--- src/rtl/input_loader_pkg.sv ---
// Shared constants and types for the serial input loader.
//   IMG_BITS / WGT_BITS : default buffer sizes (28x28 pixels, 8 kernels x 3x3 weights)
//   PIX_CNT_W / WGT_CNT_W : counter widths, wide enough to hold the full count
//   state_e : loader FSM states
package input_loader_pkg;

  localparam int unsigned IMG_BITS  = 784;
  localparam int unsigned WGT_BITS  = 72;
  localparam int unsigned PIX_CNT_W = 10;
  localparam int unsigned WGT_CNT_W = 7;

  typedef enum logic [1:0] {
    IDLE,
    LOAD,
    DONE
  } state_e;

endpackage

--- src/rtl/input_loader_edge_det.sv ---
// Rising-edge detector for the synchronized load strobe.
//   clk, reset_n : clock, asynchronous active-low reset
//   sig          : level input (already synchronized)
//   rise         : high for the one cycle where sig is high and was low last cycle
module edge_det (
  input  logic clk,
  input  logic reset_n,
  input  logic sig,
  output logic rise
);

  logic en_q;

  always_ff @(posedge clk or negedge reset_n) begin
    if (!reset_n) begin
      en_q <= 1'b0;
    end else begin
      en_q <= sig;
    end
  end

  assign rise = sig & ~en_q;

endmodule

--- src/rtl/input_loader.sv ---
// Serial loader that assembles a binarized image and weight set from a
// strobed bit-pair stream, then hands both buffers to the compute FSM.
//   clk, reset_n : clock, asynchronous active-low reset
//   sync_p/sync_w: synchronized pixel / weight serial bits
//   sync_en      : synchronized strobe; each rising edge carries one bit pair
//   ack          : compute FSM releases the buffers (honoured only in DONE)
//   image        : pixel buffer, pixel k at image[k]
//   weights      : weight buffer, weight k at weights[k]
//   pix_cnt      : pixels captured so far
//   load_done    : both buffers full and not yet acknowledged
//   overrun      : sticky, a strobe edge arrived while in DONE
module input_loader #(
  parameter int unsigned IMG_BITS = input_loader_pkg::IMG_BITS,
  parameter int unsigned WGT_BITS = input_loader_pkg::WGT_BITS
) (
  input  logic                                   clk,
  input  logic                                   reset_n,
  input  logic                                   sync_p,
  input  logic                                   sync_w,
  input  logic                                   sync_en,
  input  logic                                   ack,
  output logic [IMG_BITS-1:0]                    image,
  output logic [WGT_BITS-1:0]                    weights,
  output logic [input_loader_pkg::PIX_CNT_W-1:0] pix_cnt,
  output logic                                   load_done,
  output logic                                   overrun
);

  import input_loader_pkg::*;

  localparam logic [PIX_CNT_W-1:0] PIX_MAX = PIX_CNT_W'(IMG_BITS);
  localparam logic [WGT_CNT_W-1:0] WGT_MAX = WGT_CNT_W'(WGT_BITS);

  state_e               state;
  logic [WGT_CNT_W-1:0] wgt_cnt;
  logic                 rise;

  logic                 pix_room;
  logic                 wgt_room;
  logic [PIX_CNT_W-1:0] pix_cnt_inc;
  logic [WGT_CNT_W-1:0] wgt_cnt_inc;
  logic                 load_full;

  edge_det u_edge_det (
    .clk     (clk),
    .reset_n (reset_n),
    .sig     (sync_en),
    .rise    (rise)
  );

  // Saturating counter increments; load_full looks at the post-capture counts
  // so DONE is entered straight off the final capture edge.
  always_comb begin
    pix_room    = (pix_cnt < PIX_MAX);
    wgt_room    = (wgt_cnt < WGT_MAX);
    pix_cnt_inc = pix_cnt + PIX_CNT_W'(pix_room);
    wgt_cnt_inc = wgt_cnt + WGT_CNT_W'(wgt_room);
    load_full   = (pix_cnt_inc == PIX_MAX) && (wgt_cnt_inc == WGT_MAX);
  end

  always_ff @(posedge clk or negedge reset_n) begin
    if (!reset_n) begin
      state     <= IDLE;
      pix_cnt   <= '0;
      wgt_cnt   <= '0;
      image     <= '0;
      weights   <= '0;
      load_done <= 1'b0;
      overrun   <= 1'b0;
    end else begin
      unique case (state)
        IDLE, LOAD: begin
          // ack outside DONE is deliberately ignored
          if (rise) begin
            if (pix_room) image[pix_cnt]   <= sync_p;
            if (wgt_room) weights[wgt_cnt] <= sync_w;
            pix_cnt <= pix_cnt_inc;
            wgt_cnt <= wgt_cnt_inc;
            if (load_full) begin
              state     <= DONE;
              load_done <= 1'b1;
            end else begin
              state <= LOAD;
            end
          end
        end
        DONE: begin
          // Buffers are frozen here; a stray edge only flags overrun.
          if (rise) overrun <= 1'b1;
          if (ack) begin
            pix_cnt   <= '0;
            wgt_cnt   <= '0;
            state     <= IDLE;
            load_done <= 1'b0;
          end
        end
        default: begin
          state     <= IDLE;
          load_done <= 1'b0;
        end
      endcase
    end
  end

endmodule

--- config.mk ---
export PLATFORM = asap7
export DESIGN_NAME = input_loader
export DESIGN_NICKNAME = d
export VERILOG_FILES = /design/src/rtl/input_loader_pkg.sv /design/src/rtl/input_loader_edge_det.sv /design/src/rtl/input_loader.sv
export SDC_FILE = /design/constraint.sdc
export NUM_CORES = 1
export LEC_CHECK = 0
export BUFFER_PORTS_ARGS = -buffer_cell BUFx2_ASAP7_75t_R
export CAP_MARGIN = 20
export CELL_PAD_IN_SITES_DETAIL_PLACEMENT = 1
export CELL_PAD_IN_SITES_GLOBAL_PLACEMENT = 1
export CORE_ASPECT_RATIO = 1.5
export CORE_MARGIN = 0.5
export CORE_UTILIZATION = 50
export CORNER = BC
export CTS_BUF_LIST = BUFx4_ASAP7_75t_R
export DETAILED_ROUTE_END_ITERATION = 10
export PLACE_DENSITY_LB_ADDON = 0.1
export SYNTH_ARGS = -nofsm -noshare
export SYNTH_HDL_FRONTEND = slang
export SYNTH_SLANG_ARGS = --single-unit
--- constraint.sdc ---
# times in ps, capacitances in fF
create_clock -name clk -period 670 [get_ports clk]
set_input_delay 134 -clock clk [delete_from_list [all_inputs] [get_ports clk]]
set_output_delay 134 -clock clk [all_outputs]
set_load 1 [all_outputs]
### After elaboration in Yosys (flattened, before gate mapping)

Index checks and enable logic that the tools add are counted.

| operators by class | value |
|---|---|
| magnitude comparators | 6 |
| mux-type cells | 20 |
| bitwise operators | 2 |
| equality and inequality tests | 7 |
| $add $sub $neg | 2 |
| reductions and logical operators | 12 |

Operator list:

| cell | count |
|---|---|
| $bwmux 784 | 1 |
| $bwmux 72 | 1 |
| $mux 10 | 2 |
| $pmux 10 s2 | 1 |
| $mux 7 | 2 |
| $pmux 7 s2 | 1 |
| $reduce_and 3->1 | 4 |
| $lt 10x11->1 const B | 1 |
| $add 10x1->10 | 1 |
| $demux 1 s10 | 1 |
| $eq 10x10->1 const B | 1 |
| $ge 10x1->1 const B | 1 |
| $lt 10x10->1 const B | 1 |
| $lt 7x8->1 const B | 1 |
| $add 7x1->7 | 1 |
| $demux 1 s7 | 1 |
| $eq 7x7->1 const B | 1 |
| $ge 7x1->1 const B | 1 |
| $lt 7x7->1 const B | 1 |
| $mux 2 | 3 |
| $ne 2x2->1 const B | 3 |
| $mux 1 | 5 |
| $pmux 2 s2 | 1 |
| $reduce_and 2->1 | 2 |
| other kinds (9) | 11 |

| storage, ports and cells | value |
|---|---|
| bits of input ports | 6 |
| output and inout port bits | 868 |
| word-level logic and storage cells | 57 |
| flip-flop bits (word level) | 878 |

### Longest topological paths before layout

Gate-level depths: netlist (run 1).

| logic depth | value |
|---|---|
| depth after elaboration | 7 |
| gate-level depth with buffers | 10 |
| depth with buffers taken out | 6 |

### Cells and area by module

Synthesis (run 1) repeated with hierarchy kept, for this count alone.

| second synthesis, totals | value |
|---|---|
| cells, all modules | 4996 |
| area, all modules | 654.729 um^2 |

Modules (own cells, without submodules):

| module | area each (um^2) | cells each | seq. area each (um^2) | instances |
|---|---|---|---|---|
| input_loader | 654.161 | 4993 | 332.453 | 1 |
| edge_det | 0.569 | 3 | 0.379 | 1 |

### Least setup slack after synthesis (run 1)

Ideal clock, no wire load.

| timing | value |
|---|---|
| kind | in2reg |
| start | input sync_en |
| end | register image[30] |
| setup slack | 375.9 ps |
| arrival | 279.4 ps |
| stages | 7 |
| path buffers | 2 |
| library setup time | 14.6 ps |
| required time | 655.4 ps |
| path through | AND3x4 -> AND4x2 -> AND3x1 -> BUFx3 -> BUFx4f -> AND3x1 -> AO21x2 |

| between the ends | value |
|---|---|
| word-level cells in the longest chain between the ends | 2 |

Ends and longest elaborated chain:

| item | RTL line | source |
|---|---|---|
| start: declaration | input_loader.sv:20 | `input logic sync_en,` |
| $and 1x1->1 | input_loader_edge_det.sv:22 | `assign rise = sig & ~en_q;` |
| $reduce_and 3->1 (no source line) | - |  |
| end signal: indexed assignment | input_loader.sv:75 | `if (pix_room) image[pix_cnt] <= sync_p;` |
| end: declaration | input_loader.sv:22 | `output logic [IMG_BITS-1:0] image,` |

Every way passes these cells.
A chain may end at the register's enable or synchronous reset.

### Worst setup path in the final report (run 1)

| timing | value |
|---|---|
| start | register pix_cnt[1] (netlist name) |
| end | register image[239] |

| between the ends | value |
|---|---|
| word-level cells in the longest chain between the ends | 5 |
| elaborated cells between the ends (all ways) | 8 |
| those cells by class | order compare (3); mux (3); reduce/logical (2) |

Ends and longest elaborated chain:

| item | RTL line | source |
|---|---|---|
| start: declaration | input_loader.sv:24 | `output logic [input_loader_pkg::PIX_CNT_W-1:0] pix_cnt,` |
| start signal: assignment | input_loader.sv:77 | `pix_cnt <= pix_cnt_inc;` |
| $lt 10x11->1 (implied by the code) or $ge 10x1->1 (tied branches) | input_loader.sv:75 |  |
| $logic_and 1x1->1 (implied by the code) | input_loader.sv:75 |  |
| $mux 1 (implied by the code) | input_loader.sv:75 |  |
| $demux 1 s10 | input_loader.sv:75 |  |
| $bwmux 784 | input_loader.sv:75 |  |

Parallel ways exist; a longest one is shown, timed or not.

==> results.md, run 1 <==
- Outcome: finished with violations
- Failing checks: max-slew violations
- Max VDD drop: ~0.0017 V
- Pwr per Cell Area: between 4000 and 5000 nW/um2
- GRT overflow: 0
- Syn-to-layout area delta: 16.3%
- Syn. warnings: 1
- Yosys reg bits: ~880
- Crit path kind: reg -> reg
- Total Nets Final: 6517
- Non-Filler Instances: around 7000
- Wirelength per Cell: between 2 and 3 um
- DR WL M3: approximately 9500 um
- Inst Count DP: a little under 7000
- CP startpoint kind: flip-flop
- Initial drt markers: ~1200
- Worst-path clk slew: approximately 14 ps
- DR vias: approximately 52000
- Commonest cells after routing, fill and taps aside: DFFASRHQNx1 (878), TIEHIx1 (878), INVx1 (872)
- GP Congestion: between 0.5 and 0.6
- Largest net degree at the start of global routing: between 100 and 150
- Crit path DAT: 465 ps
- Worst Path Max Fanout: 42
- GR Util M4: under 10%
- Top_reg_cell synth: DFFASRHQNx1
- Area of the die: 1390 um2
- Share of layout cells above drive strength 1: roughly 20%
- Clock Latency Late Sink: 95 ps
- Crit path time final: 387 ps
- FFs w/ async S/R, synth: 100%
- WL M2: just over 6000 um
- Vias in the first global route: between 40000 and 50000
- Initial Util: approximately half
- Max Freq: ~2.6 GHz
- Synth Cell Area: 658 um2
- Hold slack: 36.2 ps
- Tcrit/Tclk final: between 50 and 60%
- Die width: 30.6 um
- WL final: ~20000 um
- Post-route DRC: 0
- CTS Hold Buffers Added: 0
- Ports: ~900
- Max-slew violation count: between 200 and 250
- Mapped Avg Cell Area: around 0.13 um2
- Setup_tns: 0 ps
- Sequential fraction of the synthesis area: around 51%
- Distinct cell type count after synthesis: 43
- Clk buf depth: 3
- Relative slew slack: -59.7%
- Post-synthesis cell count: around 5000
- Num CTS Buffers: 146
- Max-Cap Viols: 0
- M4 Wirelength: roughly 3400 um
- Final hold violations: 0
- CORE AREA: 1310 um2
- Routed Antenna Nets: 0
- Postcts setup bufs: 0
- CP startpoint: pix_cnt[1]
- Chip Height: roughly 45 um
- Clock root buffer: BUFx4
- # rows: roughly 160
- Drt first pass iters: 4
- Antenna Cells: 0
- GR Util M2: a little over a third
- HPWL Detailed: roughly 14000 um
- Worst Reg2Reg Path Length in Cells: 5
- GRT busiest layer: M2
- Clock skew: about 6.4 ps
- Fillers: 10235
- RSZ-0062 raised after global routing: no
- IO buf count: slightly below 900
- Final setup violation count: 0
- Post-CTS sizing: 0
- Reg-to-Reg Start: pix_cnt[1]
- First-pass GRT wire length: around 28000 um
- Via-to-Cell Ratio: around 7.4
- Hold Crit Class: in -> async
- # clock sinks: around 880
- Total track usage: between 15 and 20%
- WP data required: between 700 and 800 ps
- Critical Path Sink Type: flip-flop
- GRT M3 Usage: around a third
- Worst-margin pin slew: between 500 and 600 ps
- CTS tree: done
- # H-tree levels: 4
- Leak: 400 nW
==> worst paths after layout <==
check / end / slack, ps
setup / recovery: image[239] / 283
hold / removal: weights[43] / 36
setup reg to reg: image[239] / 283
hold reg to reg: image[279] / 48
max in group asynchronous: image[114] / 364
min in group clk: u_edge_det.en_q / 40
==> flip-flops by register name, indices dropped and copies added (netlist names) <==
name,flops
load_done,1
state,2
wgt_cnt,7
image,784
pix_cnt,10
overrun,1
weights,72
u_edge_det.en_q,1
==> layout make-up <==
type | count | area (um2) | share of cell area [%]
Clock buffer | 205 | 20.9 | 2.74
Clock inverter | 27 | 1.59 | 0.208
Inverter | 881 | 38.8 | 5.07
Multi-Input combinational cell | 2805 | 251 | 32.8
Sequential cell | 878 | 333 | 43.5
Tap cell | 411 | 12.0 | 1.57
Tie cell | 878 | 38.4 | 5.02
Timing Repair Buffer | 921 | 69.0 | 9.03
==> cell usage after synthesis, drive strengths merged (9+ instances only) <==
master     instances  share of area [%]
AND5               9               0.19
INV              881                5.9
OA21              27               0.42
AO21             857                 11
BUF              437                5.3
DFFASRHQN        878                 51
NOR2              43               0.66
NAND2            846                 11
OR3               31               0.42
AND3             872                 12
AND4              16               0.25
AND2              56               0.93
==> layer usage <==
layer  share of wire [%]  vias to the layer above
M7                     0                        -
M6                0.0051                        0
M5                   3.3                        2
M4                    17                      650
M3                    48                     4179
M2                    31                    28953
M1                     -                    17817
==> kinds of logic after synthesis <==
kind of cell,after synthesis,share of synthesized area [%]
AOI/OAI and AO/OA,908,12.3
xor gates and xnor gates,7,0.173
buffers and inverters,1318,11.2
DFF,878,50.6
other,1,0.00665
and+or+nand+nor,1890,25.7
==> worst max-delay path: stages (launching register included) <==
cell         delay [ps]
DFFASRHQNx1          81
NOR2x1               69
AND3x1               61
AND2x2               80
AND3x1               34
AO21x1               13
==> metrics by stage <==
stage	power, mW	instance area, um2	setup WS [ps]	utilization [%]
after floorplan	1.72	696	376	-
after global placement	1.83	742	251	56.7
after detailed placement	1.84	742	246	56.7
after CTS	3.28	764	294	58.4
after global routing	3.38	765	275	58.5
final	3.28	765	283	58.5
==> where the power goes <==
| part | total [mW] | switching [mW] | internal [mW] |
|---|---|---|---|
| Clock | 1.46 | 0.731 | 0.732 |
| Combinational | 0.613 | 0.480 | 0.132 |
| Sequential | 1.21 | 0.0447 | 1.16 |
(Power assumes the default switching activity.)
==> inputs of run 2 (changes only) <==
--- a/config.mk
+++ b/config.mk
@@ -11,7 +11,7 @@
 export CELL_PAD_IN_SITES_GLOBAL_PLACEMENT = 1
 export CORE_ASPECT_RATIO = 1.5
 export CORE_MARGIN = 0.5
-export CORE_UTILIZATION = 50
+export CORE_UTILIZATION = 42
 export CORNER = BC
 export CTS_BUF_LIST = BUFx4_ASAP7_75t_R
 export DETAILED_ROUTE_END_ITERATION = 10
==> constraint.sdc (replaced) <==
# times in ps, capacitances in fF
create_clock -name clk -period 340 [get_ports clk]
set_input_delay 68 -clock clk [delete_from_list [all_inputs] [get_ports clk]]
set_output_delay 68 -clock clk [all_outputs]
set_load 1 [all_outputs]
==> run 2 against run 1 <==
Net effect: the flow now finishes without violations; first-iteration DRC count fell by 18%; global-route usage fell by 2.1 points; flip-flop and latch count did not move; die area rose by 19%; worst setup slack got worse by 260 ps; register-to-register slack got worse by 260 ps; clock-buffer cell count rose by 6; maximum frequency rose by 20%; sequential share of layout area fell by 0.91 points; critical endpoint is now image[510].
==> results.md, run 2 (synthesized netlist as in run 1, its figures left out) <==
- Outcome: completed (was finished with violations)
- Initial drt markers: 1019 (was 1249)
- Max stage delay on crit path: 73 ps (was 81 ps)
- HPWL Detailed: 14800 um (was 13700 um)
- CTS tree: done (unchanged)
- Drt first pass iters: 4 (unchanged)
- Worst Path Max Fanout: 40 (was 42)
- Slowest-stage cell, CP: DFFASRHQNx1 (unchanged)
- # rows: 179 (was 164)
- Routed Antenna Nets: 0 (unchanged)
- CP most frequent cell: NAND2x1 (was AND3x1)
- WP buf/inv: 1 (was 0)
- Num CTS Buffers: 149 (was 146)
- Antenna Cells: 0 (unchanged)
- Largest net degree at the start of global routing: 115 (was 124)
- Final setup violation count: 0 (unchanged)
- Ports: 874 (unchanged)
- Via-to-Cell Ratio: 7.26 (was 7.37)
- Final hold violations: 0 (unchanged)
- Crit path DAT: 399 ps (was 465 ps)
- CP startpoint kind: flip-flop (unchanged)
- Share of layout cells above drive strength 1: 21.7% (was 19.9%)
- Worst-path clk slew: 14 ps (about the same)
- First-pass GRT wire length: 29300 um (was 28400 um)
- Hold Crit Class: in -> reg (was in -> async)
- Post-route DRC: 0 (unchanged)
- CORE AREA: 1560 um2 (was 1310 um2)
- GR Util M2: 32.3% (was 36.5%)
- Leak: 417 nW (was 400 nW)
- Cells along the critical path: BUFx3, NAND2x1, NOR2x2, AND2x4, NAND2x1, AO21x1 (was NOR2x1, AND3x1, AND2x2, AND3x1, AO21x1)
- RSZ-0062 raised after global routing: no (unchanged)
- Syn-to-layout area delta: 18.7% (was 16.3%)
- Relative slew slack: 1.66% (was -59.7%)
- Clock skew: 7.32 ps (was 6.37 ps)
- Chip Height: 49.5 um (was 45.4 um)
- Largest regs: image x784, weights x72, pix_cnt x10 (unchanged)
- Total track usage: 14.6% (was 16.7%)
- # clock sinks: 878 (unchanged)
- Crit path time final: 322 ps (was 387 ps)
- GP Congestion: 0.586 (was 0.580)
- GRT busiest layer: M2 (unchanged)
- Initial Util: 42.2% (was 50.3%)
- WL final: 20600 um (was 19700 um)
- Setup_tns: 0 ps (unchanged)
- DR vias: 52159 (was 51601)
- Wirelength per Cell: 2.86 um (was 2.81 um)
- GR Util M4: 6.96% (was 8.75%)
- Clk buf depth: 3 (unchanged)
- Vias in the first global route: 46653 (was 46419)
- Family with the most delay on the worst path: simple AND/OR/NAND/NOR gates (unchanged)
- Worst-margin pin slew: 315 ps (was 511 ps)
- Crit path kind: reg -> reg (unchanged)
- GRT overflow: 0 (unchanged)
- Top reg by flops: image (unchanged)
- Max reg flops: 784 (unchanged)
- Commonest cells after routing, fill and taps aside: BUFx2 (880), DFFASRHQNx1 (878), TIEHIx1 (878) (was DFFASRHQNx1 (878), TIEHIx1 (878), INVx1 (872))
- Max-slew violation count: 0 (was 216)
- Max Freq: 3.11 GHz (was 2.58 GHz)
- Clock root buffer: BUFx4 (unchanged)
- Area of the die: 1650 um2 (was 1390 um2)
- Inst Count DP: 6938 (was 6773)
- IO buf count: 873 (unchanged)
- Commonest non-fill, non-tap cell in the layout: BUFx2
- Post-CTS sizing: 0 (unchanged)
- Pwr per Cell Area: 8440 nW/um2 (was 4290 nW/um2)
- Postcts setup bufs: 0 (unchanged)
- Clock Latency Late Sink: 95 ps (about the same)
- Critical Path Sink Type: flip-flop (unchanged)
- Max-Cap Viols: 0 (unchanged)
- WP data required: 418 ps (was 748 ps)
- Total Nets Final: 6656 (was 6517)
- GRT M3 Usage: 29.8% (was 33.6%)
- Max VDD drop: 0.00384 V (was 0.00170 V)
- Tcrit/Tclk final: 94.6% (was 57.8%)
- # H-tree levels: 4 (unchanged)
- Die width: 33.3 um (was 30.6 um)
- Non-Filler Instances: 7187 (was 7006)
run 2: cell count changes in the layout (fill, tap and decap cells not counted), moves of 2 or more:
cell    before  now
BUFx3       34  118
BUFx6f      13   56
BUFx4      205  211
INVx4        1    3
BUFx2      871  880
run 2: cell type report:
type,count,area [um2]
clock buffer,211,21.5
clock inverter,29,1.78
fill,11396,777
inverter,881,38.8
multi-input combinational,2805,251
sequential,878,333
tap,448,13.1
tie,878,38.4
timing repair buffer,1057,83.4
run 2: metrics by stage:
stage,power (mW),util [%],setup slack (ps),area [um2],hold WS [ps]
detailed placement,3.68,48.6,39.2,757,47.2
global placement,3.67,48.6,43.5,757,45.9
CTS,6.61,50.1,35.2,781,1.03
finish,6.59,50.1,18.5,781,14.1
floorplan,3.38,-,110,696,46.7
global route,6.82,50.1,17.3,781,1.58
run 2: path summary, 6_finish.rpt:
kind	end	depth (start not counted)	slack [ps]	from
max	image[510]	6	18	pix_cnt[0]
min	state[1]	4	14	ack
max reg2reg	image[510]	6	18	pix_cnt[0]
min reg2reg	pix_cnt[3]	1	48	pix_cnt[3]
max in group asynchronous	image[592]	3	232	reset_n
min in group asynchronous	weights[27]	3	20	reset_n
run 2: report_power, final:
| group | total, mW | switching, mW | internal, mW |
|---|---|---|---|
| logic | 1.29 | 0.978 | 0.311 |
| clock network | 2.95 | 1.47 | 1.49 |
| registers | 2.34 | 0.0540 | 2.29 |
run 2: layer usage:
layer  vias to the layer above  routed length, um
M7                           -                  0
M6                           0                  0
M5                           2                545
M4                         558               2790
M3                        3491              10100
M2                       30008               7180
M1                       18100                  -
run 2: repair_timing:
action                                  4_1_cts  5_1_grt
endpoints found under the setup margin        0        0
hold endpoints to repair                     40        0
hold buffers                                  9        0
run 2: tightest hold or removal path, stage by stage:
cell,delay (ps)
BUFx2,11
BUFx2,13
INVx1,6
AO32x2,21
==> inputs of run 3 (changes only) <==
--- a/config.mk
+++ b/config.mk
@@ -5,6 +5,7 @@
 export SDC_FILE = /design/constraint.sdc
 export NUM_CORES = 1
 export LEC_CHECK = 0
+export ABC_AREA = 1
 export BUFFER_PORTS_ARGS = -buffer_cell BUFx2_ASAP7_75t_R
 export CAP_MARGIN = 20
 export CELL_PAD_IN_SITES_DETAIL_PLACEMENT = 1
@@ -14,7 +15,9 @@
 export CORE_UTILIZATION = 42
 export CORNER = BC
 export CTS_BUF_LIST = BUFx4_ASAP7_75t_R
+export CTS_CLUSTER_DIAMETER = 40
 export DETAILED_ROUTE_END_ITERATION = 10
+export MAX_ROUTING_LAYER = M5
 export PLACE_DENSITY_LB_ADDON = 0.1
 export SYNTH_ARGS = -nofsm -noshare
 export SYNTH_HDL_FRONTEND = slang
==> run 3 against run 2 <==
Net effect: maximum frequency is 4.1% higher; global-route usage is 4.9 points higher; largest power group unchanged; wire length is 0.18% lower; critical endpoint is now image[306]; sequential power about the same; clock-buffer cell count did not move; synthesized cell count down 2.9%; via count is 6.1% lower.
==> results.md, run 3 <==
- Commonest cells in the netlist: INVx1 (884), DFFASRHQNx1 (878), NAND2x1 (861), NOR2x1 (861), AO21x1 (850) (was DFFASRHQNx1 (878), INVx1 (872), AND3x1 (867))
- Hold_sp: sync_p (was ack)
- Initial Util: 42.3% (was 42.2%)
- Hold Crit Class: in -> reg (unchanged)
- FFs w/ async S/R, synth: 100% (unchanged)
- RSZ-0062 raised after global routing: no (unchanged)
- Drt first pass iters: 4 (unchanged)
- Pwr per Cell Area: 8320 nW/um2 (was 8440 nW/um2)
- Clock skew: 6.76 ps (was 7.32 ps)
- # H-tree levels: 4 (unchanged)
- First-pass GRT wire length: 29000 um (was 29300 um)
- Syn. warnings: 1 (unchanged)
- Synth Cell Area: 646 um2 (was 658 um2)
- Synth top area share: 51.5% (was 50.6%)
- Routed Antenna Nets: 0 (unchanged)
- Hold slack: 17.1 ps (was 14.1 ps)
- Syn-to-layout area delta: 20.4% (was 18.7%)
- Yosys reg bits: 878 (unchanged)
- Distinct cell type count after synthesis: 29 (was 43)
- Hold Path Stages: 4 (unchanged)
- XOR/XNOR Fraction of Synth Area: 0.350% (was 0.173%)
- DR vias: 48983 (was 52159)
- Placement-stage cell area: 754 um2 (was 757 um2)
- CORE AREA: 1530 um2 (was 1560 um2)
- Commonest cells after routing, fill and taps aside: INVx1 (883), BUFx2 (881), DFFASRHQNx1 (878), TIEHIx1 (878) (was BUFx2 (880), DFFASRHQNx1 (878), TIEHIx1 (878))
- Crit path kind: reg -> reg (unchanged)
- Antenna Cells: 0 (unchanged)
- Compound-Gate Fraction of Synth Area: 12.1% (was 12.3%)
- Final Util: 50.9% (was 50.1%)
- Max Freq: 3.24 GHz (was 3.11 GHz)
- Ports: 874 (unchanged)
- # rows: 177 (was 179)
- Simple-Gate Fraction of Synth Area: 26.0% (was 25.7%)
- Max-slew violation count: 0 (unchanged)
- Most common cell in the netlist: INVx1 (was DFFASRHQNx1)
- Total Nets Final: 6651 (was 6656)
- IO buf count: 873 (unchanged)
- Mapped Avg Cell Area: 0.133 um2 (was 0.131 um2)
- Max-Cap Viols: 0 (unchanged)
- HPWL Detailed: 15000 um (was 14800 um)
- Outcome: completed (unchanged)
- GR Util M4: 7.49% (was 6.96%)
- Tcrit/Tclk final: 90.9% (was 94.6%)
- Critical Path Sink Type: flip-flop (unchanged)
- Main combinational cell family by area after synthesis: simple AND/OR/NAND/NOR gates (unchanged)
- Reg-to-Reg Start: pix_cnt[5] (was pix_cnt[0])
- Wirelength per Cell: 2.86 um (about the same)
- Largest net degree at the start of global routing: 75 (was 115)
- CP startpoint kind: flip-flop (unchanged)
- Largest regs: image x784, weights x72, pix_cnt x10 (unchanged)
- Area of the die: 1620 um2 (was 1650 um2)
- # clock sinks: 878 (unchanged)
- Worst Path Max Fanout: 32 (was 40)
- Chip Height: 49.0 um (was 49.5 um)
- Largest cells by area after synthesis: DFFASRHQNx1 (52%), NAND2x1 (12%), NOR2x1 (12%), AO21x1 (12%), INVx1 (6.0%) (was DFFASRHQNx1 (51%), AND3x1 (12%), NAND2x1 (11%), AO21x1 (11%), INVx1 (5.8%))
- Leak: 394 nW (was 417 nW)
- Worst-margin pin slew: 230 ps (was 315 ps)
- Max VDD drop: 0.00349 V (was 0.00384 V)
- WP data required: 427 ps (was 418 ps)
- Commonest non-fill, non-tap cell in the layout: INVx1 (was BUFx2)
- Post-CTS sizing: 0 (unchanged)
- Clock Latency Late Sink: 95 ps (about the same)
- Worst Reg2Reg Path Length in Cells: 6 (unchanged)
- Worst reg2reg endpoint: image[306] (was image[510])
- Vias in the first global route: 44991 (was 46653)
- Design Power: 6.47 mW (was 6.59 mW)
- Top reg by flops: image (unchanged)
- GR Util M2: 33.5% (was 32.3%)
- WL final: 20500 um (was 20600 um)
- Final hold violations: 0 (unchanged)
- Clock root buffer: BUFx4 (unchanged)
- GP Congestion: 0.639 (was 0.586)
- Via-to-Cell Ratio: 6.83 (was 7.26)
- Worst-path clk slew: 15 ps (was 14 ps)
- Largest area contributor in the netlist: DFFASRHQNx1 (unchanged)
- Hold Path End: image[511] (was state[1])
- Sequential fraction of the synthesis area: 51.5% (was 50.6%)
- CTS tree: done (unchanged)
- Clk buf depth: 3 (unchanged)
- Adder-Cell Fraction of Synth Area: 0% (unchanged)
- Post-route DRC: 0 (unchanged)
- Top_reg_cell synth: DFFASRHQNx1 (unchanged)
- Post-synthesis cell count: 4856 (was 5002)
- Reg-to-reg setup timing slack: 31 ps (was 18 ps)
- Total track usage: 19.5% (was 14.6%)
- Relative slew slack: 28.2% (was 1.66%)
- GRT busiest layer: M2 (unchanged)
- Share of layout cells above drive strength 1: 20.7% (was 21.7%)
- GRT overflow: 0 (unchanged)
- Initial drt markers: 892 (was 1019)
- Setup_tns: 0 ps (unchanged)
- Die width: 33.0 um (was 33.3 um)
- Num CTS Buffers: 150 (was 149)
- Final Cell Area: 778 um2 (was 781 um2)
- GRT M3 Usage: 30.1% (was 29.8%)
- Crit path DAT: 396 ps (was 399 ps)
- Final setup violation count: 0 (unchanged)
- Crit path time final: 309 ps (was 322 ps)
- Max reg flops: 784 (unchanged)
==> run 3: logic make-up after synthesis <==
group / Yosys count
AND/OR/NAND/NOR: 1895
buffers and inverters: 1182
other: 1
AO/OA/AOI/OAI: 886
flip-flops: 878
XOR/XNOR: 14
==> run 3: final cells by class <==
type	instances	area, um2
inverters	896	39.5
clock inverters	28	1.71
repair buffers	1046	82.4
clock buffers	211	21.5
tie cells	878	38.4
flip-flops and latches	878	333
fillers	11410	750
well taps	443	12.9
multi-input cells	2795	249
==> run 3: per-layer routing <==
layer,share of wire [%],wire length [um],vias to the layer above
M4,14,2960,532
M3,48,9880,3358
M2,35,7200,27901
M5,2.4,485,0
M6,0,0,0
M7,0,0,-
M1,-,-,17192
==> run 3: worst max-delay path, stage by stage (launching register included) <==
cell	delay [ps]
DFFASRHQNx1	77
INVx2	38
AND3x1	38
AND2x4	35
NAND2x1	34
NOR2x1	11
AO21x1	18
==> run 3: timing repair <==
item,4_1_cts,5_1_grt
hold endpoints to repair,39,0
setup endpoints to repair,0,0
hold buffers,9,0
setup buffers,0,0
==> run 3: stage by stage <==
stage / cells / setup WS, ps
finish: 7175 / 31.1
global route: 7175 / 16.4
CTS: 7175 / 22.5
detailed placement: 6927 / 32.5
global placement: 6927 / 34.1
floorplan: 5733 / 109
==> run 3: worst max-delay path by stage <==
stage                    start         end  slack, ps  depth (start not counted)
floorplan              sync_en   image[68]        109                         10
global placement       sync_en  image[485]         34                          9
detailed placement     sync_en  image[481]         32                          9
CTS                 pix_cnt[5]  pix_cnt[5]         22                          2
global route        pix_cnt[5]  pix_cnt[5]         16                          2
finish              pix_cnt[5]  image[306]         31                          6
==> run 3: power by group <==
group	total, mW	leakage [nW]	switching [mW]	internal [mW]
Clock	2.95	17.1	1.47	1.49
Combinational	1.15	289	0.840	0.305
Sequential	2.37	88.3	0.0727	2.30
